[src/rtl/shift_reg_sequencer_pkg.sv]
// shift_reg_sequencer_pkg: shared encodings for the shift register sequencer
package shift_reg_sequencer_pkg;
  typedef enum logic [1:0] {OP_LOAD = 2'b00, OP_SHL = 2'b01, OP_SHR = 2'b10, OP_ROTL = 2'b11} op_e;
  typedef enum logic [1:0] {SEL_HOLD = 2'b00, SEL_LEFT = 2'b01, SEL_RIGHT = 2'b10, SEL_LOAD = 2'b11} sel_e;
  typedef enum logic [1:0] {ST_IDLE = 2'b00, ST_EXEC = 2'b01, ST_DONE = 2'b10} state_e;
  function automatic sel_e op_to_sel(op_e op);
    return op == OP_LOAD ? SEL_LOAD : op == OP_SHR ? SEL_RIGHT : SEL_LEFT;
  endfunction
  // Rotate feedback: the first shift wraps the current MSB; later shifts wrap the bit about to become MSB.
  function automatic logic rotl_ser(logic [7:0] q, logic first);
    return first ? q[7] : q[6];
  endfunction
endpackage

[src/rtl/seq_down_counter.sv]
// seq_down_counter: loadable down-counter with zero flag, falling-edge clocked
module seq_down_counter #(
  parameter int CNT_W = 3
) (
  input  logic             clk,
  input  logic             reset,
  input  logic             i_load,
  input  logic             i_dec,
  input  logic [CNT_W-1:0] i_val,
  output logic             o_zero
);
  logic [CNT_W-1:0] r_cnt;
  always_ff @(negedge clk or posedge reset)
    if (reset) r_cnt <= '0;
    else if (i_load) r_cnt <= i_val;
    else if (i_dec) r_cnt <= r_cnt - 1'b1;
  assign o_zero = r_cnt == '0;
endmodule

[src/rtl/shift_reg_sequencer.sv]
// shift_reg_sequencer: command-driven controller for an 8-bit universal shift register
module shift_reg_sequencer
  import shift_reg_sequencer_pkg::*;
#(
  parameter int CNT_W = 3,
  parameter int WIDTH = 8
) (
  input  logic             clk,
  input  logic             reset,
  input  logic             cmd_valid,
  output logic             cmd_ready,
  input  logic [1:0]       cmd_op,
  input  logic [WIDTH-1:0] cmd_data,
  input  logic [CNT_W-1:0] cmd_cnt,
  input  logic             cmd_fill,
  input  logic [WIDTH-1:0] reg_q,
  output logic [1:0]       reg_sel,
  output logic             reg_ser,
  output logic [WIDTH-1:0] reg_par,
  output logic             busy,
  output logic             done
);
  state_e           r_state;
  op_e              r_op;
  sel_e             r_sel;
  logic [WIDTH-1:0] r_data;
  logic             r_fill, r_ser, r_busy, r_done, r_ready;
  logic             w_zero, w_accept;
  op_e              w_op;
  assign w_op     = op_e'(cmd_op);
  assign w_accept = r_state == ST_IDLE && cmd_valid;
  seq_down_counter #(.CNT_W(CNT_W)) u_cnt (
    .clk    (clk),
    .reset  (reset),
    .i_load (w_accept),
    .i_dec  (r_state == ST_EXEC && !w_zero),
    .i_val  (w_op == OP_LOAD ? '0 : cmd_cnt),
    .o_zero (w_zero)
  );
  always_ff @(negedge clk or posedge reset)
    if (reset) begin
      r_state <= ST_IDLE;
      r_op    <= OP_LOAD;
      r_sel   <= SEL_HOLD;
      r_data  <= '0;
      r_fill  <= 1'b0;
      r_ser   <= 1'b0;
      r_busy  <= 1'b0;
      r_done  <= 1'b0;
      r_ready <= 1'b1;
    end else
      case (r_state)
        ST_IDLE:
          if (cmd_valid) begin
            r_op    <= w_op;
            r_data  <= cmd_data;
            r_fill  <= cmd_fill;
            r_sel   <= op_to_sel(w_op);
            r_ser   <= w_op == OP_ROTL ? rotl_ser(reg_q, 1'b1) : cmd_fill;
            r_busy  <= 1'b1;
            r_ready <= 1'b0;
            r_state <= ST_EXEC;
          end
        ST_EXEC:
          if (w_zero) begin
            r_sel   <= SEL_HOLD;
            r_done  <= 1'b1;
            r_state <= ST_DONE;
          end else
            r_ser <= r_op == OP_ROTL ? rotl_ser(reg_q, 1'b0) : r_fill;
        ST_DONE: begin
          r_done  <= 1'b0;
          r_busy  <= 1'b0;
          r_ready <= 1'b1;
          r_state <= ST_IDLE;
        end
        default: r_state <= ST_IDLE;
      endcase
  assign cmd_ready = r_ready;
  assign reg_sel   = r_sel;
  assign reg_ser   = r_ser;
  assign reg_par   = r_data;
  assign busy      = r_busy;
  assign done      = r_done;
endmodule
[config.mk]
export PLATFORM = asap7
export DESIGN_NAME = shift_reg_sequencer
export DESIGN_NICKNAME = d
export VERILOG_FILES = /design/src/rtl/shift_reg_sequencer_pkg.sv /design/src/rtl/seq_down_counter.sv /design/src/rtl/shift_reg_sequencer.sv
export SDC_FILE = /design/constraint.sdc
export NUM_CORES = 1
export LEC_CHECK = 0
export ABC_AREA = 1
export BUFFER_PORTS_ARGS = -buffer_cell BUFx2_ASAP7_75t_R
export CORE_UTILIZATION = 51
export CORNER = TC
export CTS_CLUSTER_DIAMETER = 50
export DETAILED_ROUTE_END_ITERATION = 10
export GPL_TIMING_DRIVEN = 1
export PLACE_DENSITY = 0.8
export SLEW_MARGIN = 25
export SYNTH_ARGS = -nofsm -noshare
export SYNTH_HDL_FRONTEND = slang
export SYNTH_SLANG_ARGS = --single-unit
[constraint.sdc]
# times in ps, capacitances in fF
create_clock -name clk -period 250 [get_ports clk]
set_clock_uncertainty 15 [all_clocks]
set_input_delay 25 -clock clk [delete_from_list [all_inputs] [get_ports clk]]
set_output_delay 25 -clock clk [all_outputs]
set_load 0.5 [all_outputs]
# ---- Yosys cells after proc, flatten, opt, wreduce, memory -nomap -nowiden
# Cells that the tools add are included.
dict set report totals {
  ff_bits 22
  in_bits 25
  out_inout_bits 14
  wordCells 57
}
dict set report op_classes {
  addsub 1
  eq_ne 8
  n_mux 22
  reduce_logical 16
}
# cell count
set op_table {}
lappend op_table {{2-bit two-way mux} 6}
lappend op_table {{3-bit two-way mux} 3}
lappend op_table {{2-bit equality test (second input constant)} 4}
lappend op_table {{1-bit case mux with 2 select lines} 4}
lappend op_table {{2-bit case mux with 2 select lines} 2}
lappend op_table {{2-bit AND reduction} 4}
lappend op_table {{2-bit nonzero test} 4}
lappend op_table {{1-bit two-way mux} 7}
lappend op_table {{2-bit inequality test (second input constant)} 3}
lappend op_table {{3-bit AND reduction} 2}
lappend op_table {{2-bit zero test} 2}
lappend op_table {{3-bit zero test} 1}
lappend op_table {{3-bit by 1-bit subtractor with 3-bit output (second input constant)} 1}
lappend op_table {{2-bit by 1-bit equality test with 1-bit output (second input constant)} 1}
lappend op_table {{1-bit logical AND} 2}
lappend op_table {{1-bit zero test} 1}

# ---- Logic depth before layout (Yosys ltp)
# Gate-level depths: netlist (run 1).
dict set report logic_depth {
  depth_word 5
  ltp_mapped 6
  mapped_depth_nobuf 6
}

# ---- Hierarchy
# Synthesis (run 1) repeated with hierarchy kept, for this count alone.
dict set report unflattened {
  cells_unflattened 120
  hier_area_um2 17.583
}
# module instances cells_per_inst area_per_inst_um2 seq_area_each_um2
set modules_own_cells {}
lappend modules_own_cells {shift_reg_sequencer 1 94 13.807 7.203}
lappend modules_own_cells {seq_down_counter 1 26 3.776 1.137}

==> results of run 1 <==
[worst max-delay path: cells and delay by family (launching register included)]
family   cells  cell delay [ps]
buf+inv      2               31
flops        1               64
[worst paths after layout]
check / endpoint / cells past startpoint / start
max: reg_sel[0] / 2 / reg_sel[0]$_DFFE_NP0P_
min: u_cnt.r_cnt[2]$_DFFE_NP0P_ / 1 / u_cnt.r_cnt[2]$_DFFE_NP0P_
max reg2reg: reg_ser$_DFFE_NP0P_ / 5 / r_state[1]$_DFFE_NP0P_
min reg2reg: u_cnt.r_cnt[2]$_DFFE_NP0P_ / 1 / u_cnt.r_cnt[2]$_DFFE_NP0P_
max in group asynchronous: u_cnt.r_cnt[0]$_DFFE_NP0P_ / 3 / reset
min in group asynchronous: r_state[1]$_DFFE_NP0P_ / 2 / reset
[where the power goes]
group	leakage (nW)	total, W	internal, W	switching [W]
Sequential	3.79	0.000211	0.000175	0.0000364
Combinational	12.0	0.000365	0.000200	0.000165
Clock	1.07	0.000107	0.0000443	0.0000632
[cell families (layout without fill, tap and decap cells)]
logic type / Yosys count / in the layout
xor gates and xnor gates: 1 / 1
DFF: 22 / 22
and+or+nand+nor: 32 / 32
buffers and inverters: 32 / 112
AOI/OAI and AO/OA: 30 / 30
other: 1 / 22
[state kept, by name, indices dropped and copies added, names as in the netlist]
name         count
r_state          2
r_op             2
reg_par          8
reg_ser          1
u_cnt.r_cnt      3
busy             1
cmd_ready        1
reg_sel          2
done             1
r_fill           1
[layout by cell type (no fill, tap or decap)]
master / instances
NOR2x1: 15
AO21x2: 8
AND3x1: 1
NAND2x2: 1
BUFx2: 21
XOR2x2: 1
OR4x1: 2
AND2x4: 1
INVx2: 2
INVx8: 1
AND2x2: 3
INVx1: 47
BUFx6f: 2
INVx3: 1
NAND3x1: 2
NOR2x2: 2
DFFASRHQNx1: 22
AO21x1: 5
OA21x2: 2
NAND2x1: 5
BUFx3: 37
OAI21x1: 13
BUFx10: 1
AOI21x1: 2
TIEHIx1: 22
[repair_timing]
item,in CTS,in global routing
endpoints found under the setup margin,14,14
setup buffers,3,4
gates resized for setup,14,0
gates cloned,0,0
hold buffers,0,0
hold endpoints to repair,0,0
[area by class of cell]
type	count	area, um^2
clock buffer	4	0.423
timing repair buffer	57	4.84
sequential	22	8.34
clock inverter	22	0.962
multi-input combinational	63	6.58
tie	22	0.962
inverter	29	1.43
fill	149	5.63
tap	40	1.17
[routing by layer]
| metal | wire [um] | part of all wire (%) |
|---|---|---|
| M2 | 111 | 33 |
| M3 | 164 | 48 |
| M4 | 36 | 11 |
| M5 | 28 | 8.2 |
| M6 | 0 | 0 |
| M7 | 0 | 0 |
[stage by stage]
| stage | instance area [um^2] | util, % | total power, W |
|---|---|---|---|
| 6_report | 24.7 | 81.4 | 0.000684 |
| 5_1_grt | 24.7 | 81.4 | 0.000712 |
| 4_1_cts | 24.3 | 80.3 | 0.000672 |
| 3_3_place_gp | 22.5 | 74.3 | 0.000554 |
| 2_1_floorplan | 17.6 | - | 0.000455 |
| 3_5_place_dp | 22.5 | 74.3 | 0.000563 |
==> results_dict.tcl, run 1 <==
set metrics [dict create \
    gr-max-usage-layer "M3" \
    clock_latency_ps 66 \
    yosysWarnings 1 \
    ys_seq_area_share_pct 50.7 \
    synth_top_area_share_pct 50.7 \
    diodes 0 \
    drv_slew 0 \
    die_area_um2 59.0 \
    route.vias.total 1354 \
    io_pins 39 \
    area_delta_synth_final_pct 50.0 \
    crit_slowest_cell "DFFASRHQNx1" \
    final_cells 259 \
    finalSetupViolations 14 \
    synth_ff_type "DFFASRHQNx1" \
    drc_errors 0 \
    synth-compound-area-share_pct 19.5 \
    start_util_pct 54.3 \
    netlist_instances 118 \
    synth_common_cells "INVx1 (29), DFFASRHQNx1 (22), NOR2x1 (15)" \
    synth.top_cells.by_area "DFFASRHQNx1 (51%), OAI21x1 (9.2%), NOR2x1 (8.0%)" \
    grt_remaining_overflow 0 \
    die-width_um 7.68 \
    max_slew_margin_pct 83.6 \
    synthAdderAreaFrac_pct 0 \
    syn_area_per_cell_um2 0.139 \
    cts.clk_slew.worst_paths_ps 17 \
    htreeDepth 1 \
    rsz0062_at_grt "true" \
    row_count 20 \
    dp_cells 227 \
    postRouteAntennaNets 0 \
    worstPathArrival_ps 286 \
    synth-async-reset-ratio_pct 100 \
    rrSetupSlack_ps 19 \
    drt-total-wl_um 340 \
    violations "negative setup slack" \
    grt_pass1_vias 1464 \
    hold_class "reg2reg" \
    drtIter0Drc 8 \
    grtUsagem2_pct 14.2 \
    layout_setup_ws_ps -76.2 \
    io_buffers 32 \
    p_leak_nw 16.9 \
    cp.required_ps 210 \
    grt_pass1_wl_um 582 \
    first_pass_iters 2 \
    gr-usage-m3_pct 15.0 \
    synth_cell_types 20 \
    layout.nets 245 \
    path_max_fanout 2 \
    yosysMostFrequentCell "INVx1" \
    drive_above_1_share_pct 37.9 \
    gp_congestion 0.481 \
    routedWlPerCell_um 1.31 \
    status "finished with violations" \
    viasPerCell 5.23 \
    synth_comb_area_leader "compound AO/OA/AOI/OAI gates" \
    grt_max_degree 17 \
    powerDensity_nw_per_um2 27700 \
    finalSetupTns_ps -1003 \
    dp_hpwl_um 259 \
    gr-usage-all-layers_pct 7.68 \
    end_kind "output pin" \
    cap_violations 0 \
    syn_area_um2 16.5 \
    cpPeakStageDelay_ps 64 \
    finalHoldViolCount 0 \
    die_h_um 7.68 \
    fin_hold_ws_ps 43.5 \
    pre_cts_slack_ps -56.9 \
    root_buffer "BUFx2" \
    synthXorXnorAreaFrac_pct 0.974 \
    path_cells "INVx1 > BUFx3" \
    peakVddDrop_v 0.0158 \
    worstMarginPinSlew_ps 52.4 \
    numCtsBuffers 3 \
    clkSinkCount 22 \
    placeableCoreArea_um2 30.3 \
    cts.path.max_buffers 2 \
    cts_tree "done" \
    path_class "reg2out" \
    yosys.area_share.simple_pct 19.1 \
    yosys.area.top_type "DFFASRHQNx1" \
    ys_ff_latch 22 \
    start_kind "register" \
    use_m4_pct 2.90 \
]
No activity file was read; power rests on OpenSTA's default activity.
==> run 2, diff against run 1 <==
- ABC_AREA: 1 -> default
==> results_dict.tcl, run 2 <==
set metrics [dict create \
    status "finished with violations" \
    violations "negative setup slack" \
    netlist_instances 109 \
    cts.clk_slew.worst_paths_ps 15 \
    path_class "reg2out" \
    synth_comb_area_leader "simple AND/OR/NAND/NOR gates" \
    largest_reg_flops 8 \
    synth_cell_types 25 \
    finalHoldViolCount 0 \
    gr-usage-all-layers_pct 7.36 \
    hold_depth 2 \
    root_buffer "BUFx2" \
    rsz0062_at_grt "true" \
    postRouteAntennaNets 0 \
    yosysMostFrequentCell "DFFASRHQNx1" \
    synth_top_area_share_pct 52.0 \
    finalSetupViolations 14 \
    peakVddDrop_v 0.0182 \
    nFillCells 150 \
    crit_slowest_cell "DFFASRHQNx1" \
    grt_pass1_wl_um 560 \
    grt_pass1_vias 1395 \
    synth-async-reset-ratio_pct 100 \
    synth_common_cells "DFFASRHQNx1 (22), INVx1 (20), OA21x2 (12)" \
    cpPeakStageDelay_ps 63 \
    drc_errors 0 \
    start_util_pct 53.4 \
    path_cells "INVx1 > BUFx3" \
    path_max_fanout 2 \
    io_pins 39 \
    route.vias.total 1318 \
    syn_area_per_cell_um2 0.147 \
    yosys.area_share.simple_pct 22.0 \
    r2r_start "r_state[0]$_DFFE_NP0P_" \
    layout_setup_ws_ps -72.8 \
    synth.top_cells.by_area "DFFASRHQNx1 (52%), OA21x2 (7.6%), INVx1 (5.5%)" \
    r2r_end "reg_par[0]$_DFFE_NP0P_" \
    die_h_um 7.61 \
    routedWlPerCell_um 1.31 \
    layout.nets 240 \
    worstMarginPinSlew_ps 80.2 \
    drive_above_1_share_pct 45.5 \
    first_pass_iters 4 \
    viasPerCell 5.21 \
    p_leak_nw 17.4 \
    die_area_um2 57.9 \
    min-delay-start "reg_sel[1]$_DFFE_NP0P_" \
    ys_seq_area_share_pct 52.0 \
    area_delta_synth_final_pct 50.7 \
    dp_cells 214 \
    synth_ff_type "DFFASRHQNx1" \
    start_kind "register" \
    io_buffers 32 \
    clock_latency_ps 64 \
    synthXorXnorAreaFrac_pct 0 \
    rr_worst_depth 3 \
    placeableCoreArea_um2 30.0 \
    layout_commonest_cell "BUFx3" \
    grt_max_degree 17 \
    cts.path.max_buffers 2 \
    max_slew_margin_pct 74.9 \
    pre_cts_slack_ps -53.3 \
    cts_tree "done" \
    synthAdderAreaFrac_pct 0 \
    ys_ff_latch 22 \
    grt_remaining_overflow 0 \
    drt-total-wl_um 331 \
    synth-compound-area-share_pct 16.7 \
    powerDensity_nw_per_um2 27300 \
    hold_class "reg2reg" \
    final_cells 253 \
    gp_congestion 0.484 \
    clkSinkCount 22 \
    startpoint "reg_sel[0]$_DFFE_NP0P_" \
    die-width_um 7.61 \
    hold_end "reg_sel[1]$_DFFE_NP0P_" \
    dp_hpwl_um 236 \
    row_count 20 \
    drv_slew 0 \
    drtIter0Drc 6 \
    area.sequential_um2 8.34 \
    numCtsBuffers 3 \
    diodes 0 \
    multi_input_area_um2 6.21 \
    cp.required_ps 210 \
    syn_area_um2 16.0 \
    rrSetupSlack_ps 16 \
    end_kind "output pin" \
    htreeDepth 1 \
    worstPathArrival_ps 283 \
    yosysWarnings 1 \
    yosys.area.top_type "DFFASRHQNx1" \
    cts_hold_buf 0 \
    final_cell_mix "BUFx3 (41), INVx1 (40), DFFASRHQNx1 (22), TIEHIx1 (22), BUFx2 (21)" \
    cap_violations 0 \
]
run 2: cell types whose count changed after synthesis, sizes merged, moves of 2 or more:
| cell | delta |
|---|---|
| AND3 | +6 |
| OAI21 | -11 |
| INV | -8 |
| NOR2 | -15 |
| OR2 | +9 |
| OR4 | -2 |
| OR3 | +5 |
| AO21 | -8 |
| OA21 | +10 |
| AND4 | +2 |
run 2: cell families after synthesis:
group | after synthesis
other | 1
AOI/OAI and AO/OA | 24
buffers and inverters | 25
DFF | 22
and+or+nand+nor | 37
run 2: per-layer routing:
layer | vias up | GRT usage (%) | wire length, um
M6 | 0 | 0 | 0
M7 | - | 0 | 0
M5 | 0 | 4.37 | 21
M4 | 23 | 3.14 | 35
M2 | 685 | 13.6 | 105
M3 | 75 | 15.2 | 169
M1 | 535 | - | -
run 2: cell type report:
cell class                 instances  area share, %
timing repair buffer              62           22.1
tie                               22           3.98
multi-input combinational         61           25.7
inverter                          21           4.04
sequential                        22           34.5
clock buffer                       3          0.905
clock inverter                    22           3.98
tap                               40           4.83
run 2: how the worst max path moves through the flow:
stage / to / slack, ps
floorplan: reg_ser$_DFFE_NP0P_ / -23
global placement: reg_par[5]$_DFFE_NP0P_ / -50
detailed placement: reg_par[0]$_DFFE_NP0P_ / -53
CTS: done / -72
global route: reg_sel[0] / -80
finish: reg_sel[0] / -73
run 2: what timing repair did:
item,4_1_cts,5_1_grt
setup buffers,8,7
pin swaps,0,0
setup endpoints to repair,14,14
gates cloned,0,0
resized for setup,14,0
run 2: per-stage QoR:
step                      area (um^2)  power, W  TNS [ps]  hold slack (ps)  utilization [%]
final                            24.2  0.000660      -977             55.4             80.5
after detailed placement         21.5  0.000532      -845             54.0             71.7
after global routing             24.2  0.000690     -1077             56.7             80.5
after CTS                        23.6  0.000636      -967             53.8             78.4
after floorplan                  17.0  0.000442      -222             40.5                -
after global placement           21.5  0.000527      -795             54.2             71.7
run 2: worst max-delay path: cells and delay by family (launching register included):
kind	cells	cell delay, ps
flip-flops	1	63
buffers and inverters	2	31
run 2: where the power goes:
part	total, W	internal (W)	switching [W]
Sequential	0.000215	0.000179	0.0000361
Clock	0.0000867	0.0000276	0.0000591
Combinational	0.000358	0.000219	0.000138
